--- config.mk ---
export PLATFORM = ihp-sg13g2
export DESIGN_NAME = fifo_uart_tx
export DESIGN_NICKNAME = d
export VERILOG_FILES = /design/src/rtl/fifo_uart_tx.sv
export SDC_FILE = /design/constraint.sdc
export NUM_CORES = 1
export LEC_CHECK = 0
export ABC_AREA = 1
export BUFFER_PORTS_ARGS = -buffer_cell sg13g2_buf_2
export CAP_MARGIN = 10
export CORE_AREA = 20 20 86 89
export CTS_CLUSTER_DIAMETER = 120
export DETAILED_ROUTE_END_ITERATION = 12
export DIE_AREA = 0 0 106 109
export GPL_ROUTABILITY_DRIVEN = 0
export PLACE_DENSITY = 0.75
export SYNTH_ARGS = -nofsm -noshare
export SYNTH_HDL_FRONTEND = slang
export SYNTH_SLANG_ARGS = --single-unit
--- constraint.sdc ---
create_clock -name clk -period 0.9 [get_ports clk]
set_clock_uncertainty 0.05 [all_clocks]
set_input_delay 0.09 -clock clk [delete_from_list [all_inputs] [get_ports clk]]
set_output_delay 0.09 -clock clk [all_outputs]
set_load 0.005 [all_outputs]
--- src/rtl/fifo_uart_tx.sv ---
// UART transmitter that pops bytes from an upstream synchronous FIFO and sends
// them as 8N1 frames, optionally with an even-parity bit before the stop bit.
//
// state  | meaning
// IDLE   | line high, waiting for en and a non-empty FIFO
// FETCH  | pop strobe to the FIFO
// LOAD   | FIFO read data captured into the shift register, parity computed
// START  | start bit (low)
// DATA   | eight data bits, LSB first
// PARITY | even-parity bit (only when PARITY_EN)
// STOP   | stop bit (high), frame_done on its last cycle
module fifo_uart_tx #(
  parameter int unsigned CLKS_PER_BIT = 16,
  parameter bit          PARITY_EN    = 1'b0
) (
  input  logic       clk,
  input  logic       rst_n,
  input  logic       en,
  input  logic       fifo_empty,
  output logic       fifo_rd_en,
  input  logic [7:0] fifo_data,
  output logic       tx,
  output logic       busy,
  output logic       frame_done
);

  localparam int CNT_W = (CLKS_PER_BIT > 1) ? $clog2(CLKS_PER_BIT) : 1;
  localparam logic [CNT_W-1:0] CNT_MAX = CNT_W'(CLKS_PER_BIT - 1);

  localparam logic [2:0] S_IDLE   = 3'd0;
  localparam logic [2:0] S_FETCH  = 3'd1;
  localparam logic [2:0] S_LOAD   = 3'd2;
  localparam logic [2:0] S_START  = 3'd3;
  localparam logic [2:0] S_DATA   = 3'd4;
  localparam logic [2:0] S_PARITY = 3'd5;
  localparam logic [2:0] S_STOP   = 3'd6;

  logic [2:0]       state_q, state_d;
  logic [CNT_W-1:0] cnt_q, cnt_d;
  logic [2:0]       bit_idx_q, bit_idx_d;
  logic [7:0]       shift_q, shift_d;
  logic             parity_q, parity_d;
  logic             tx_q, tx_d;
  // Holds off the first IDLE qualification until one edge after reset release.
  logic             armed_q;
  logic             bit_end;
  logic             timed;

  assign bit_end = (cnt_q == CNT_MAX);
  assign timed   = (state_q == S_START) || (state_q == S_DATA) ||
                   (state_q == S_PARITY) || (state_q == S_STOP);

  always_comb begin
    state_d   = state_q;
    bit_idx_d = bit_idx_q;
    shift_d   = shift_q;
    parity_d  = parity_q;
    case (state_q)
      S_IDLE: begin
        if (armed_q && en && !fifo_empty) state_d = S_FETCH;
      end
      S_FETCH: state_d = S_LOAD;
      S_LOAD: begin
        shift_d   = fifo_data;
        parity_d  = ^fifo_data;
        bit_idx_d = 3'd0;
        state_d   = S_START;
      end
      S_START: begin
        if (bit_end) state_d = S_DATA;
      end
      S_DATA: begin
        if (bit_end) begin
          shift_d   = {1'b0, shift_q[7:1]};
          bit_idx_d = bit_idx_q + 3'd1;
          if (bit_idx_q == 3'd7) state_d = PARITY_EN ? S_PARITY : S_STOP;
        end
      end
      S_PARITY: begin
        if (bit_end) state_d = S_STOP;
      end
      S_STOP: begin
        if (bit_end) state_d = S_IDLE;
      end
      default: state_d = S_IDLE;
    endcase

    if (!timed || bit_end || (state_d != state_q)) cnt_d = '0;
    else                                            cnt_d = cnt_q + CNT_W'(1);

    // tx is registered, so it is derived from where the FSM is going next.
    case (state_d)
      S_START:  tx_d = 1'b0;
      S_DATA:   tx_d = shift_d[0];
      S_PARITY: tx_d = parity_d;
      default:  tx_d = 1'b1;
    endcase
  end

  always_ff @(posedge clk) begin
    if (!rst_n) begin
      state_q   <= S_IDLE;
      cnt_q     <= '0;
      bit_idx_q <= 3'd0;
      shift_q   <= 8'd0;
      parity_q  <= 1'b0;
      tx_q      <= 1'b1;
      armed_q   <= 1'b0;
    end else begin
      state_q   <= state_d;
      cnt_q     <= cnt_d;
      bit_idx_q <= bit_idx_d;
      shift_q   <= shift_d;
      parity_q  <= parity_d;
      tx_q      <= tx_d;
      armed_q   <= 1'b1;
    end
  end

  assign tx         = tx_q;
  assign fifo_rd_en = (state_q == S_FETCH);
  assign busy       = (state_q != S_IDLE);
  assign frame_done = (state_q == S_STOP) && bit_end;

endmodule
---- After elaboration in Yosys (flattened, before gate mapping) ----
Index checks and enable logic that the tools add are counted.
word-level totals
  flip-flop bits (word level) ............. 21
  bits in latches ......................... 0
  memory bits (writable) .................. 0
  memory bits (read-only) ................. 0
  bits of input ports ..................... 12
  output and inout port bits .............. 4
  logic and storage cells ................. 54
  memories ................................ 0
operators by class
  add/subtract/negate cells ............... 2
  $mul .................................... 0
  divide/modulo/power cells ............... 0
  magnitude comparators ................... 0
  equality and inequality tests ........... 13
  shifts and indexed selects .............. 0
  mux-type cells .......................... 14
  bitwise gates (word level) .............. 1
  reduce and logical (&&, ||, !) cells .... 16
operators with widths
  cell                                           number
  2-to-1 mux 3 bit                               7
  case mux 3 bit (7 select lines)                1
  == test 3 bit, second input constant           6
  case mux 8 bit (2 select lines)                1
  == test 3 x 2 -> 1 bit, second input constant  3
  2-to-1 mux 8 bit                               1
  parity 8 bit                                   1
  case mux 3 bit (2 select lines)                1
  logical OR 1 bit                               5
  adder 4 x 1 -> 4 bit, second input constant    1
  == test 4 bit, second input constant           1
  adder 3 x 1 -> 3 bit, second input constant    1
  == test 3 x 1 -> 1 bit, second input constant  1
  logical AND 1 bit                              3
  logical NOT 3 bit                              1
  != test 3 bit                                  1
  case mux 1 bit (3 select lines)                1
  nonzero test 3 bit                             1
  logical NOT 1 bit                              2
  2-to-1 mux 1 bit                               2
  != test 2 bit, second input constant           1
  AND reduction 2 bit                            1
  nonzero test 2 bit                             1
  OR reduction 2 bit                             1
  inverter 1 bit                                 1

---- Logic depth before layout (Yosys ltp) ----
Gate-level depths: netlist (run 1).
  word-level depth ........................ 8
  depth in mapped cells ................... 10
  mapped depth without buffers ............ 10

---- Worst setup path after synthesis (run 1) ----
OpenSTA, ideal clock, no wires.
  path kind ............................... flip-flop to flip-flop
  start ................................... reg state_q[2]
  end ..................................... reg tx_q (netlist: tx)
  setup time .............................. 0.125 ns
  arrival ................................. 0.749 ns
  required time ........................... 0.725 ns
  slack ................................... -0.023 ns
  cell stages (with the launch flop) ...... 10
  buffers on the path ..................... 1
  period minus slack after synthesis ...... 0.923 ns
  path through ............................ dfrbpq_1 inv_2 nand2_1 nor2_2 buf_4 a21oi_1 o21ai_1 nor2_1 nand2_1 nand3_1
on the way
  longest elaborated chain between the ends .. 5
  elaborated cells between the ends (all ways) .. 20
  classes of those cells .................. 9 x eq/ne; 10 x mux; 1 x reduce/logical
RTL lines
  item                                                     RTL line  text
  from (decl)                                              38        logic [2:0] state_q, state_d;
  from (signal assigned)                                   110       state_q <= state_d;
  2-to-1 mux 3 bit                                         76        if (bit_idx_q == 3'd7) state_d = PARITY_EN ? S_PARITY : S_STOP;
  2-to-1 mux 3 bit                                         73        if (bit_end) begin
  case mux 3 bit (7 select lines)                          58        case (state_q)
  == test 3 bit or == test 3 x 2 -> 1 bit (tied branches)  92        case (state_d)
  case mux 1 bit (3 select lines) *                        92
  to (signal assigned)                                     115       tx_q <= tx_d;
  to (decl)                                                43        logic tx_q, tx_d;
Every way passes the cells marked *; elsewhere a longest branch is shown, timed or not.
A chain may end at the register's enable or synchronous reset.

---- Final worst setup path (run 1) ----
  start ................................... reg cnt_q[1]
  end ..................................... reg tx_q (netlist: tx)
on the way
  longest elaborated chain between the ends .. 5
  elaborated cells between the ends (all ways) .. 12
  classes of those cells .................. 4 x eq/ne; 8 x mux
RTL lines
  item                                                     RTL line  text
  from (decl)                                              39        logic [CNT_W-1:0] cnt_q, cnt_d;
  from (signal assigned)                                   111       cnt_q <= cnt_d;
  == test 4 bit *                                          49        assign bit_end = (cnt_q == CNT_MAX);
  2-to-1 mux 3 bit (on tied branches)                      --
  case mux 3 bit (7 select lines)                          58
  == test 3 bit or == test 3 x 2 -> 1 bit (tied branches)  92
  case mux 1 bit (3 select lines) *                        92
Every way passes the cells marked *; elsewhere a longest branch is shown, timed or not. The select of a mux whose other input is x is not followed.

==> impl_results.md, run 1 <==
* Number of warnings issued by yosys at 1
* Fraction of the mapped netlist area in compound gates at 0.1142
* Clock tree buffer depth at 2
* Vias after detailed routing at 1148
* Unrepaired setup endpoints after global routing: yes
* Max IR drop VDD at 8909 uV
* Count of different cell masters after synthesis at 24
* Crit Reg-Reg Startpoint: cnt_q[1]
* # setup viols final at 17
* Outcome: complete, but fails checks
* Terminus of the critical flop-to-flop path: tx
* Combined area of all synthesized cells at ~2100 um2
* Worst hold stages at 2
* CORE AREA at around 4200 um2
* Mean number of vias per cell at approximately 5
* Dominant combinational cell family by area after synthesis: simple AND/OR/NAND/NOR gates
* Fin. max-slew vios at 0
* Most common cell on crit path: nand2_1
* GRT Residual Overflow at 0
* Startpoint-to-endpoint class of the critical path: reg -> reg
* Die Wd at about 110 um
* Endpoint class of the critical path: register
* Largest area contributor in the synthesized netlist: dfrbpq_1
* Synthesized instance count at 140
* Clock network latency to the later pin of the worst-skew pair at between 0.15 and 0.2 ns
* Cell type of the slowest stage on the worst timing path: dfrbpq_2
* Sum of buffers and inverters on the critical path at 1
* Violations in the final reports: negative setup slack
* Most frequent standard cell in the layout excluding fill and tap cells: buf_1
* Worst relative slew slack at 0.9409
* Wire length of the first global-routing pass at 6429 um
* Signal arrival time at the worst endpoint at 1.06 ns
* Max Cap Violations at 0
* Min setup slack post-route at -0.1304 ns
* CTS tree: built
* Transition time at the pin with the least slew margin at 0.1483 ns
* Count of pins on the block boundary at 16
* Post-route non-filler standard cell count at 230
* Net count of the finished layout at 241
* Share of synthesized area occupied by flip-flops and latches at 0.4910
* Number of violations reported at the end of detailed-routing iteration 0 at 51
* Share of final-layout standard cells stronger than drive strength 1 at 0.3261
* Switching power at 345.9 uW
* Number of cell rows at 17
* Number of sinks handled by clock tree synthesis at 21
* Peak per-stage delay on the critical path at 0.20 ns
* Area share of the largest cell type after synthesis at 0.4910
* Final Hold Violating Endpoints at 0
* Cells after DPL at ~210
* Post-DRT Antenna Nets at 0
* Top achievable clock speed at a little under 1000 MHz
* Leakage power at roughly 0.091 uW
* Internal Power at 1539 uW
* Mean cell area of the mapped netlist at 14.97 um2
* Min-Delay Path Class: in -> reg
* Worst setup slack after placement at -0.1106 ns
* Switching fraction of total power at 0.1835
* Basic-gate share of the synthesized area counting and, or, nand and nor cells at 0.2693
* Die Footprint at around 12000 um2
* Seq cells post-synth at 21
* Area growth from synthesis to layout at 40.78%
* Pin count of the biggest net entering global routing at 8
* Final clock period utilization by the worst path at 1.145
* Ant. Diodes at 0
* Cell type group with the largest total delay on the critical path: simple AND/OR/NAND/NOR gates
* Hold EP: state_q[2]
* Buffer cell driving the clock tree root: buf_2
* Clock buffer count from CTS at 5
* Average wire per standard cell at approximately 18 um
* Combinational fraction of design power at 0.136
* Flop pwr share at 0.696
* Half-perimeter wire length of the detailed placement result at around 3000 um
* Effective utilization at floorplan at 0.4959
* Number of antenna violations at the first check in global routing at 0
* Cell chain of the critical path: nand2_2, nor3_2, buf_1, nand2_1, nand3_1, nor2b_2, nand2_1, nand2_1, nand3_1
* Worst setup SP type: register
* Tapcells inserted at 0
* Number of max-fanout violations in the final report at 0
* Hold path startpoint: rst_n
* CTS clock-pin slew for the worst setup and hold paths at ~0.06 ns
* Worst Path Max Fanout at 4
* Minimum setup slack among reg-to-reg paths at -0.13 ns
* Multiplexer area fraction after synthesis at 0
* Data required, critical path at between 0.9 and 1 ns
* Most frequent cells in the layout: buf_1 (38), buf_2 (26), tiehi (21)
* Gr usage total at 0.04982
* Relative contribution of the clock network to total power at 0.168
* DRC at 0
* Die Y-Extent at about 110 um
* Clock H-tree levels at 2
* Detailed Routing Iterations Pass 1 at 4
* Reg2reg path depth at 9
* Total Wirelength at between 4000 and 5000 um
* Minimum period implied by the final worst setup slack at roughly 1 ns
* Power density relative to cell area at around 640 nW/um2
* Number of global-route vias before repair at 1134
* Xor-xnor portion of the synthesized cell area at 0.06235
* Total of buffers placed on input and output ports at 15
* Cells taking the most area after synthesis: dfrbpq_1 (49%), nand2_1 (7.3%), a21oi_1 (6.1%), nor2_1 (4.5%), a22oi_1 (3.6%)
==> layer usage <==
layer,wire length [um],up-vias,global-route usage
Metal1,-,629,-
Metal2,2296,495,0.1255
Metal3,1686,24,0.07867
Metal4,109,0,0
Metal5,0,-,0
==> worst max path at each step <==
stage,start,end,slack [ns],cells past startpoint
2_1_floorplan,cnt_q[0],tx,-0.02,9
3_3_place_gp,cnt_q[1],tx,-0.07,9
3_5_place_dp,state_q[2],shift_q[2],-0.11,7
4_1_cts,cnt_q[0],tx,-0.14,9
5_1_grt,cnt_q[1],shift_q[0],-0.21,7
6_report,cnt_q[1],tx,-0.13,9
==> flip-flops by register name, summed over array words and instances (netlist names) <==
name and count:
state_q 3, shift_q 8, armed_q 1, cnt_q 4, bit_idx_q 3, tx 1, parity_q 1
==> power groups by stage <==
stage          Sequential, uW  Clock [uW]  Combinational (uW)
6_report                 1310         317                 257
2_1_floorplan            1330           0                 134
3_5_place_dp             1330           0                 216
5_1_grt                  1310         369                 287
3_3_place_gp             1330           0                 209
4_1_cts                  1310         332                 230
==> timing repair <==
item | 4_1_cts | 5_1_grt
hold buffers | 1 | 0
pin swaps | 13 | 12
setup buffers | 14 | 5
hold endpoints to repair | 1 | 0
endpoints found under the setup margin | 20 | 23
resized for setup | 15 | 22
==> logic make-up after synthesis <==
kind of cell              count (synthesis)
xor gates and xnor gates                  9
AOI/OAI and AO/OA                        25
and+or+nand+nor                          65
other                                     1
DFF                                      21
buffers and inverters                    19
==> Yosys cell counts <==
master and number:
a22oi_1 7, a21oi_1 14, nor2b_1 3, nand2_1 21
and3_1 1, buf_4 1, tiehi 1, o21ai_1 4
nor2_2 4, inv_1 13, inv_4 1, nand2b_1 2
xor2_1 4, xnor2_1 5, inv_2 3, nor3_1 4
nor4_1 1, nand3_1 8, nor2_1 13, and2_1 1
buf_1 1, nor3_2 2, nand2_2 5, dfrbpq_1 21
==> stage by stage <==
step	hold slack (ns)	area (um2)	utilization	TNS, ns	power, uW
2_1_floorplan	0.07223	2255	-	-0.02075	1463
3_3_place_gp	0.1806	2620	0.6200	-0.6569	1539
3_5_place_dp	0.1882	2620	0.6200	-1.147	1548
4_1_cts	0.04932	2850	0.6745	-1.631	1871
5_1_grt	0.04172	2950	0.6982	-2.819	1966
6_report	0.05758	2950	0.6982	-1.384	1885
==> final cells by class <==
class | count | area, um2
Fill cell | 232 | 1276
Sequential cell | 21 | 1040
Multi-Input combinational cell | 99 | 1023
Timing Repair Buffer | 64 | 549.8
Tie cell | 21 | 152.4
Inverter | 17 | 123.4
Clock buffer | 5 | 45.36
Clock inverter | 3 | 16.33
Note: power is estimated with default switching activity, not from simulation.
==> run 2, diff against run 1 <==
ABC_AREA = 0   (was 1)
CORE_AREA = 20 20 85 88   (was 20 20 86 89)
DIE_AREA = 0 0 105 108   (was 0 0 106 109)
PLACE_DENSITY = 0.74   (was 0.75)
==> run 2 against run 1 <==
Against the previous run:
- via count is 6.4% higher
- register-to-register slack worse by 0.11 ns
- core utilization increased by 4.3 points
- fmax shrank 9.3%
- hold slack worse by 0.0025 ns
- the run still ends with negative setup slack unresolved
- clock power increased by 5%
- highest routed layer is now Metal5
- largest cell class unchanged
- worst setup slack got worse by 0.11 ns
- total power is 28% higher
- non-clock buffer count rose by 11
- critical path type unchanged
- synthesized cell count fell by 14%
==> impl_results.md, run 2 <==
* Terminus of the critical flop-to-flop path: tx
* Number of warnings issued by yosys at 1 (unchanged)
* Transition time at the pin with the least slew margin at 0.1534 ns (+0.005139 ns)
* Total Wirelength at 4794 um (+17%)
* Endpoint class of the critical path: register
* Flip-flop and latch area at 1041 um2 (+0.18%)
* DRC at 0 (unchanged)
* Hold EP: shift_q[7]
* Number of antenna violations at the first check in global routing at 0 (unchanged)
* Average wire per standard cell at 21.79 um (+22%)
* Share of synthesized area occupied by flip-flops and latches at 0.5165 (+0.02550)
* Min setup slack post-route at -0.2359 ns (-0.1055 ns)
* Biggest regs: shift_q (8), cnt_q (4)
* Minimum setup slack among reg-to-reg paths at -0.24 ns (-0.11 ns)
* Power density relative to cell area at 781.7 nW/um2 (+22%)
* Worst hold stages at 3 (+1)
* Reg2reg path depth at 6 (-3)
* Number of max-fanout violations in the final report at 0 (unchanged)
* Final Hold Violating Endpoints at 0 (unchanged)
* Min-Delay Path Class: in -> reg
* Final clock period utilization by the worst path at 1.262 (+0.1172)
* Most frequent cells in the layout: buf_1 (38), buf_2 (29), tiehi (21)
* Cell chain of the critical path: buf_8, nand2b_2, nor3_2, nor2_2, a221oi_1, o21ai_1
* Half-perimeter wire length of the detailed placement result at 2906 um (-2.1%)
* Worst relative slew slack at 0.9388 (-0.002050)
* Cell with the most instances after synthesis: dfrbpq_1
* Combined area of all synthesized cells at 1992 um2 (-4.9%)
* Number of cell rows at 17 (unchanged)
* Die Footprint at 11340 um2 (-1.9%)
* Signal arrival time at the worst endpoint at 1.16 ns (+0.10 ns)
* Crit Reg-Reg Startpoint: state_q[1]
* Final cell utilization of the core at 0.7412 (+0.04302)
* Clock tree buffer depth at 2 (unchanged)
* Number of global-route vias before repair at 1146 (+1.1%)
* Worst setup slack after placement at -0.1464 ns (-0.03573 ns)
* # setup viols final at 23 (+6)
* Vias after detailed routing at 1221 (+6.4%)
* WL Metal2 at 2550 um (+11%)
* Data required, critical path at 0.92 ns (about the same)
* Cells taking the most area after synthesis: dfrbpq_1 (52%), a21oi_1 (8.2%), xnor2_1 (5.8%), a22oi_1 (4.4%), nand2_1 (4.0%)
* Pin count of the biggest net entering global routing at 9 (+1)
* Gr usage total at 0.05443 (+0.004617)
* Flip-flop count of the largest register, all copies and words added at 8 (unchanged)
* # fillers at 181 (-22%)
* Violations in the final reports: negative setup slack
* Effective utilization at floorplan at 0.4784 (-0.01749)
* Most frequent standard cell in the layout excluding fill and tap cells: buf_1
* DR WL Metal4 at 431 um (+300%)
* Clock H-tree levels at 2 (unchanged)
* Max IR drop VDD at 10110 uV (+13%)
* Detailed Routing Iterations Pass 1 at 4 (unchanged)
* Die Y-Extent at 108 um (-0.92%)
* Clock buffer count from CTS at 5 (unchanged)
* CTS clock-pin slew for the worst setup and hold paths at 0.07 ns (about the same)
* Share of final-layout standard cells stronger than drive strength 1 at 0.3727 (+0.04664)
* Minimum period implied by the final worst setup slack at 1.136 ns (+0.1055 ns)
* Most used flip-flop cell after synthesis: dfrbpq_1
* Number of violations reported at the end of detailed-routing iteration 0 at 71 (+39%)
* Largest area contributor in the synthesized netlist: dfrbpq_1
* Clock network latency to the later pin of the worst-skew pair at 0.20 ns (about the same)
* Cell type of the slowest stage on the worst timing path: dfrbpq_2
* Cells after DPL at 189 (-8.7%)
* Buffer cell driving the clock tree root: buf_2
* Post-DRT Antenna Nets at 0 (unchanged)
* Synthesized instance count at 121 (-14%)
* Worst slack on hold paths at 0.05506 ns (-0.002518 ns)
* Area growth from synthesis to layout at 54.92%
* Total of buffers placed on input and output ports at 15 (unchanged)
* Worst setup SP type: register
* Area share of the largest cell type after synthesis at 0.5165 (+0.02550)
* Max Cap Violations at 0 (unchanged)
* Hold path startpoint: fifo_data[7]
* CORE AREA at 4164 um2 (-1.5%)
* Ant. Diodes at 0 (unchanged)
* Top reg by flops: shift_q
* Die Wd at 105 um (-0.94%)
* Mean number of vias per cell at 5.550 (+11%)
* Fin. max-slew vios at 0 (unchanged)
* Worst Path Max Fanout at 5 (+1)
* Seq cells post-synth at 21 (unchanged)
* Number of sinks handled by clock tree synthesis at 21 (unchanged)
* Outcome: complete, but fails checks
* Most instantiated cells after synthesis: dfrbpq_1 (21), a21oi_1 (18), nand2_1 (11)
* Mean cell area of the mapped netlist at 16.46 um2 (+10%)
* GRT Residual Overflow at 0 (unchanged)
* Leakage power at 0.08988 uW (-1.2%)
* CTS tree: built
* Unrepaired setup endpoints after global routing: yes
* Count of different cell masters after synthesis at 26 (+8.3%)
* Wire length of the first global-routing pass at 6746 um (+4.9%)
* DR WL Metal3 at 1770 um (+5.0%)
* Startpoint-to-endpoint class of the critical path: reg -> reg
* Peak per-stage delay on the critical path at 0.21 ns (about the same)
* Tapcells inserted at 0 (unchanged)
* Top achievable clock speed at 880.3 MHz (-9.3%)
* Post-route non-filler standard cell count at 220 (-4.3%)
* Net count of the finished layout at 231 (-4.1%)
* Multi-input combinational cell area at 1027 um2 (+0.35%)
* Count of pins on the block boundary at 16 (unchanged)
## run 2: cell types whose count changed after synthesis, moves of 4 or more
cell,before,now
nor2_1,13,7
o21ai_1,4,8
nand2_1,21,11
inv_1,13,7
nand3_1,8,3
a21oi_1,14,18
nand2_2,5,0
## run 2: critical path: cells and delay by family (launching register included)
| family | cells | cell delay [ns] |
|---|---|---|
| DFF | 1 | 0.21 |
| AOI/OAI and AO/OA | 2 | 0.26 |
| and+or+nand+nor | 3 | 0.41 |
| buffers and inverters | 1 | 0.08 |
## run 2: per-layer routing
| metal | GRT usage | vias to the layer above | part of all wire |
|---|---|---|---|
| Metal1 | - | 619 | - |
| Metal2 | 0.1437 | 542 | 0.53 |
| Metal3 | 0.07999 | 55 | 0.37 |
| Metal4 | 0.001249 | 5 | 0.090 |
| Metal5 | 0 | - | 0.0088 |
## run 2: metrics by stage
stage / setup TNS (ns) / power, uW / area, um2
final: -3.762 / 2413 / 3086
after global routing: -5.157 / 2514 / 3086
after CTS: -2.982 / 2275 / 2843
after detailed placement: -1.489 / 1818 / 2555
after global placement: -0.9142 / 1807 / 2555
after floorplan: -2.051 / 1675 / 2188
## run 2: worst max path at each step
stage / from / to / slack, ns
3_3_place_gp: cnt_q[3] / tx / -0.08
4_1_cts: state_q[1] / shift_q[2] / -0.19
5_1_grt: cnt_q[3] / shift_q[2] / -0.32
3_5_place_dp: cnt_q[3] / shift_q[2] / -0.15
2_1_floorplan: cnt_q[0] / tx / -0.20
6_report: state_q[1] / tx / -0.24
## run 2: power by group
| group | internal (uW) | switching, uW |
|---|---|---|
| sequential | 1360 | 36.2 |
| clock | 121 | 211 |
| combinational | 375 | 306 |
## run 2: kinds of logic (layout without fill, tap and decap cells)
logic type                Yosys count  count (layout)  synth area share
AOI/OAI and AO/OA                  36              36            0.1756
xor gates and xnor gates           11              11           0.08016
buffers and inverters              11              90           0.03735
DFF                                21              21            0.5165
other                               1              21          0.003644
and+or+nand+nor                    41              41            0.1867
## run 2: cell type report
type / instances / share of cell area
repair buffers: 75 / 0.2452
clock buffers: 5 / 0.01470
inverters: 7 / 0.01529
tie cells: 21 / 0.04938
clock inverters: 3 / 0.005291
multi-input cells: 88 / 0.3327
flip-flops and latches: 21 / 0.3375
## run 2: what timing repair did
action | 4_1_cts | 5_1_grt
resized for setup | 27 | 24
setup buffers | 10 | 13
setup endpoints to repair | 23 | 23
pin swaps | 16 | 15
hold buffers | 1 | 0
endpoints found under the hold margin | 1 | 0
==> run 3, diff against run 2 <==
RECOVER_POWER = 50   (was not set)
==> run 3 against run 2 <==
Against the previous run:
- the flow still finishes with violations (negative setup slack)
- cell count unchanged
- fmax barely moved
- critical endpoint unchanged
- die area unchanged
- register-to-register slack is essentially flat
==> impl_results.md, run 3 (synthesized netlist as in run 2, its figures left out) <==
* Outcome: complete, but fails checks
* Violations in the final reports: negative setup slack
* Number of antenna violations at the first check in global routing at 0 (unchanged)
* Flop pwr share at 0.580 (about the same)
* Post-DRT Antenna Nets at 0 (unchanged)
* CTS tree: built
* Signal arrival time at the worst endpoint at 1.16 ns (about the same)
* Worst slack on hold paths at 0.05506 ns (-0.000001300 ns)
* Die Footprint at 11340 um2 (unchanged)
* Min-Delay Path Class: in -> reg
* Leakage power at 0.09021 uW (+0.36%)
* Pin count of the biggest net entering global routing at 9 (unchanged)
* Count of pins on the block boundary at 16 (unchanged)
* Worst Path Max Fanout at 5 (unchanged)
* # fillers at 180 (-0.55%)
* Fin. max-slew vios at 0 (unchanged)
* Clock buffer count from CTS at 5 (unchanged)
* Combinational fraction of design power at 0.282 (about the same)
* Data required, critical path at 0.92 ns (about the same)
* Unrepaired setup endpoints after global routing: yes
* CTS clock-pin slew for the worst setup and hold paths at 0.07 ns (about the same)
* Relative contribution of the clock network to total power at 0.138 (about the same)
* Top achievable clock speed at 880.2 MHz (about the same)
* Post-Place Cell Area at 2555 um2 (unchanged)
* Half-perimeter wire length of the detailed placement result at 2906 um (unchanged)
* Global routing Metal3 resource utilization at 0.07999 (unchanged)
* Endpoint class of the critical path: register
* Ant. Diodes at 0 (unchanged)
* Max IR drop VDD at 10110 uV (about the same)
* Buffer cell driving the clock tree root: buf_2
* Gr usage total at 0.05443 (unchanged)
* Clock H-tree levels at 2 (unchanged)
* # setup viols final at 23 (unchanged)
* Final clock period utilization by the worst path at 1.262 (about the same)
* Final cell utilization of the core at 0.7407 (about the same)
* Final design instance area without fill at 3084 um2 (about the same)
* GRT Residual Overflow at 0 (unchanged)
* Worst relative slew slack at 0.9367 (-0.002071)
* Power density relative to cell area at 782.0 nW/um2 (about the same)
* Flip-flop count of the largest register, all copies and words added at 8 (unchanged)
* Number of global-route vias before repair at 1146 (unchanged)
* Clock tree buffer depth at 2 (unchanged)
* Number of max-fanout violations in the final report at 0 (unchanged)
* CORE AREA at 4164 um2 (unchanged)
* Vias after detailed routing at 1220 (-0.082%)
* Worst setup SP type: register
* Min setup slack post-route at -0.2361 ns (-0.0001360 ns)
* Tapcells inserted at 0 (unchanged)
* Number of cell rows at 17 (unchanged)
* Number of violations reported at the end of detailed-routing iteration 0 at 71 (unchanged)
* Switching fraction of total power at 0.2293 (about the same)
* Switching power at 553.1 uW (about the same)
* Total Wirelength at 4805 um (+0.23%)
* Most frequent standard cell in the layout excluding fill and tap cells: buf_1
* Internal Power at 1859 uW (about the same)
* Wire length of the first global-routing pass at 6746 um (unchanged)
* Startpoint-to-endpoint class of the critical path: reg -> reg
* Final Hold Violating Endpoints at 0 (unchanged)
* Effective utilization at floorplan at 0.4784 (unchanged)
* DRC at 0 (unchanged)
* Die Wd at 105 um (unchanged)
* Top reg by flops: shift_q
* Area growth from synthesis to layout at 54.83% (about the same)
* Fraction of Metal2 tracks used by global routing at 0.1437 (unchanged)
* Die Y-Extent at 108 um (unchanged)
* Net count of the finished layout at 231 (unchanged)
* Transition time at the pin with the least slew margin at 0.1586 ns (+0.005193 ns)
* Global-route Metal4 utilization at 0.001249 (unchanged)
* Most frequent cells in the layout: buf_1 (39), buf_2 (28), tiehi (21)
* Biggest regs: shift_q (8), cnt_q (4)
* Total negative slack for setup checks at -3.786 ns (-0.02333 ns)
* Number of sinks handled by clock tree synthesis at 21 (unchanged)
* Mean number of vias per cell at 5.545 (about the same)
* Layer with the highest usage after global routing: Metal2
* Share of final-layout standard cells stronger than drive strength 1 at 0.3682 (-0.004545)
* Minimum period implied by the final worst setup slack at 1.136 ns (+0.0001360 ns)
* Detailed Routing Iterations Pass 1 at 4 (unchanged)
* Clock network latency to the later pin of the worst-skew pair at 0.20 ns (about the same)
* Total of buffers placed on input and output ports at 15 (unchanged)
* Max Cap Violations at 0 (unchanged)
* Average wire per standard cell at 21.84 um (+0.23%)
==> run 3: critical path, stage by stage (launching register included) <==
cell	delay, ns
dfrbpq_2	0.21
buf_8	0.08
nand2b_2	0.13
nor3_2	0.17
nor2_2	0.11
a221oi_1	0.18
o21ai_1	0.08
==> run 3: cell type report <==
cell class | instances | area (um2) | share of cell area
Clock buffer | 5 | 45.36 | 0.01471
Clock inverter | 3 | 16.33 | 0.005294
Inverter | 7 | 47.17 | 0.01529
Multi-Input combinational cell | 88 | 1027 | 0.3329
Sequential cell | 21 | 1041 | 0.3376
Tie cell | 21 | 152.4 | 0.04941
Timing Repair Buffer | 75 | 754.8 | 0.2447
==> run 3: worst paths after layout <==
check | startpoint | endpoint | depth (start not counted) | slack (ns)
worst min register to register | bit_idx_q[2] | bit_idx_q[2] | 2 | 0.27
worst max register to register | state_q[1] | tx | 6 | -0.24
worst min-delay path | fifo_data[7] | shift_q[7] | 3 | 0.06
worst max-delay path | state_q[1] | tx | 6 | -0.24
==> run 3: power by group through the flow <==
| stage | registers, uW | logic (uW) | clock network (uW) |
|---|---|---|---|
| after floorplan | 1410 | 265 | 0 |
| after global placement | 1420 | 388 | 0 |
| after detailed placement | 1420 | 397 | 0 |
| after CTS | 1400 | 527 | 347 |
| after global routing | 1400 | 733 | 379 |
| final | 1400 | 680 | 332 |
==> run 3: timing repair <==
item,CTS,global route
setup buffers,10,13
setup endpoints to repair,23,23
resized for setup,27,24
endpoints found under the hold margin,1,0
hold buffers,1,0
pin swaps,16,15
==> run 3: per-layer routing <==
layer   part of all wire  vias up  wire [um]
Metal5            0.0087        -         42
Metal4             0.090        5        431
Metal1                 -      620          -
Metal2              0.53      540       2558
Metal3              0.37       55       1773
==> run 3: metrics by stage <==
step / std cells / worst slack (ns) / power (uW)
6_report: 220 / -0.2361 / 2412
2_1_floorplan: 141 / -0.1954 / 1675
5_1_grt: 220 / -0.3179 / 2513
3_3_place_gp: 189 / -0.08186 / 1807
3_5_place_dp: 189 / -0.1464 / 1818
4_1_cts: 208 / -0.1928 / 2275
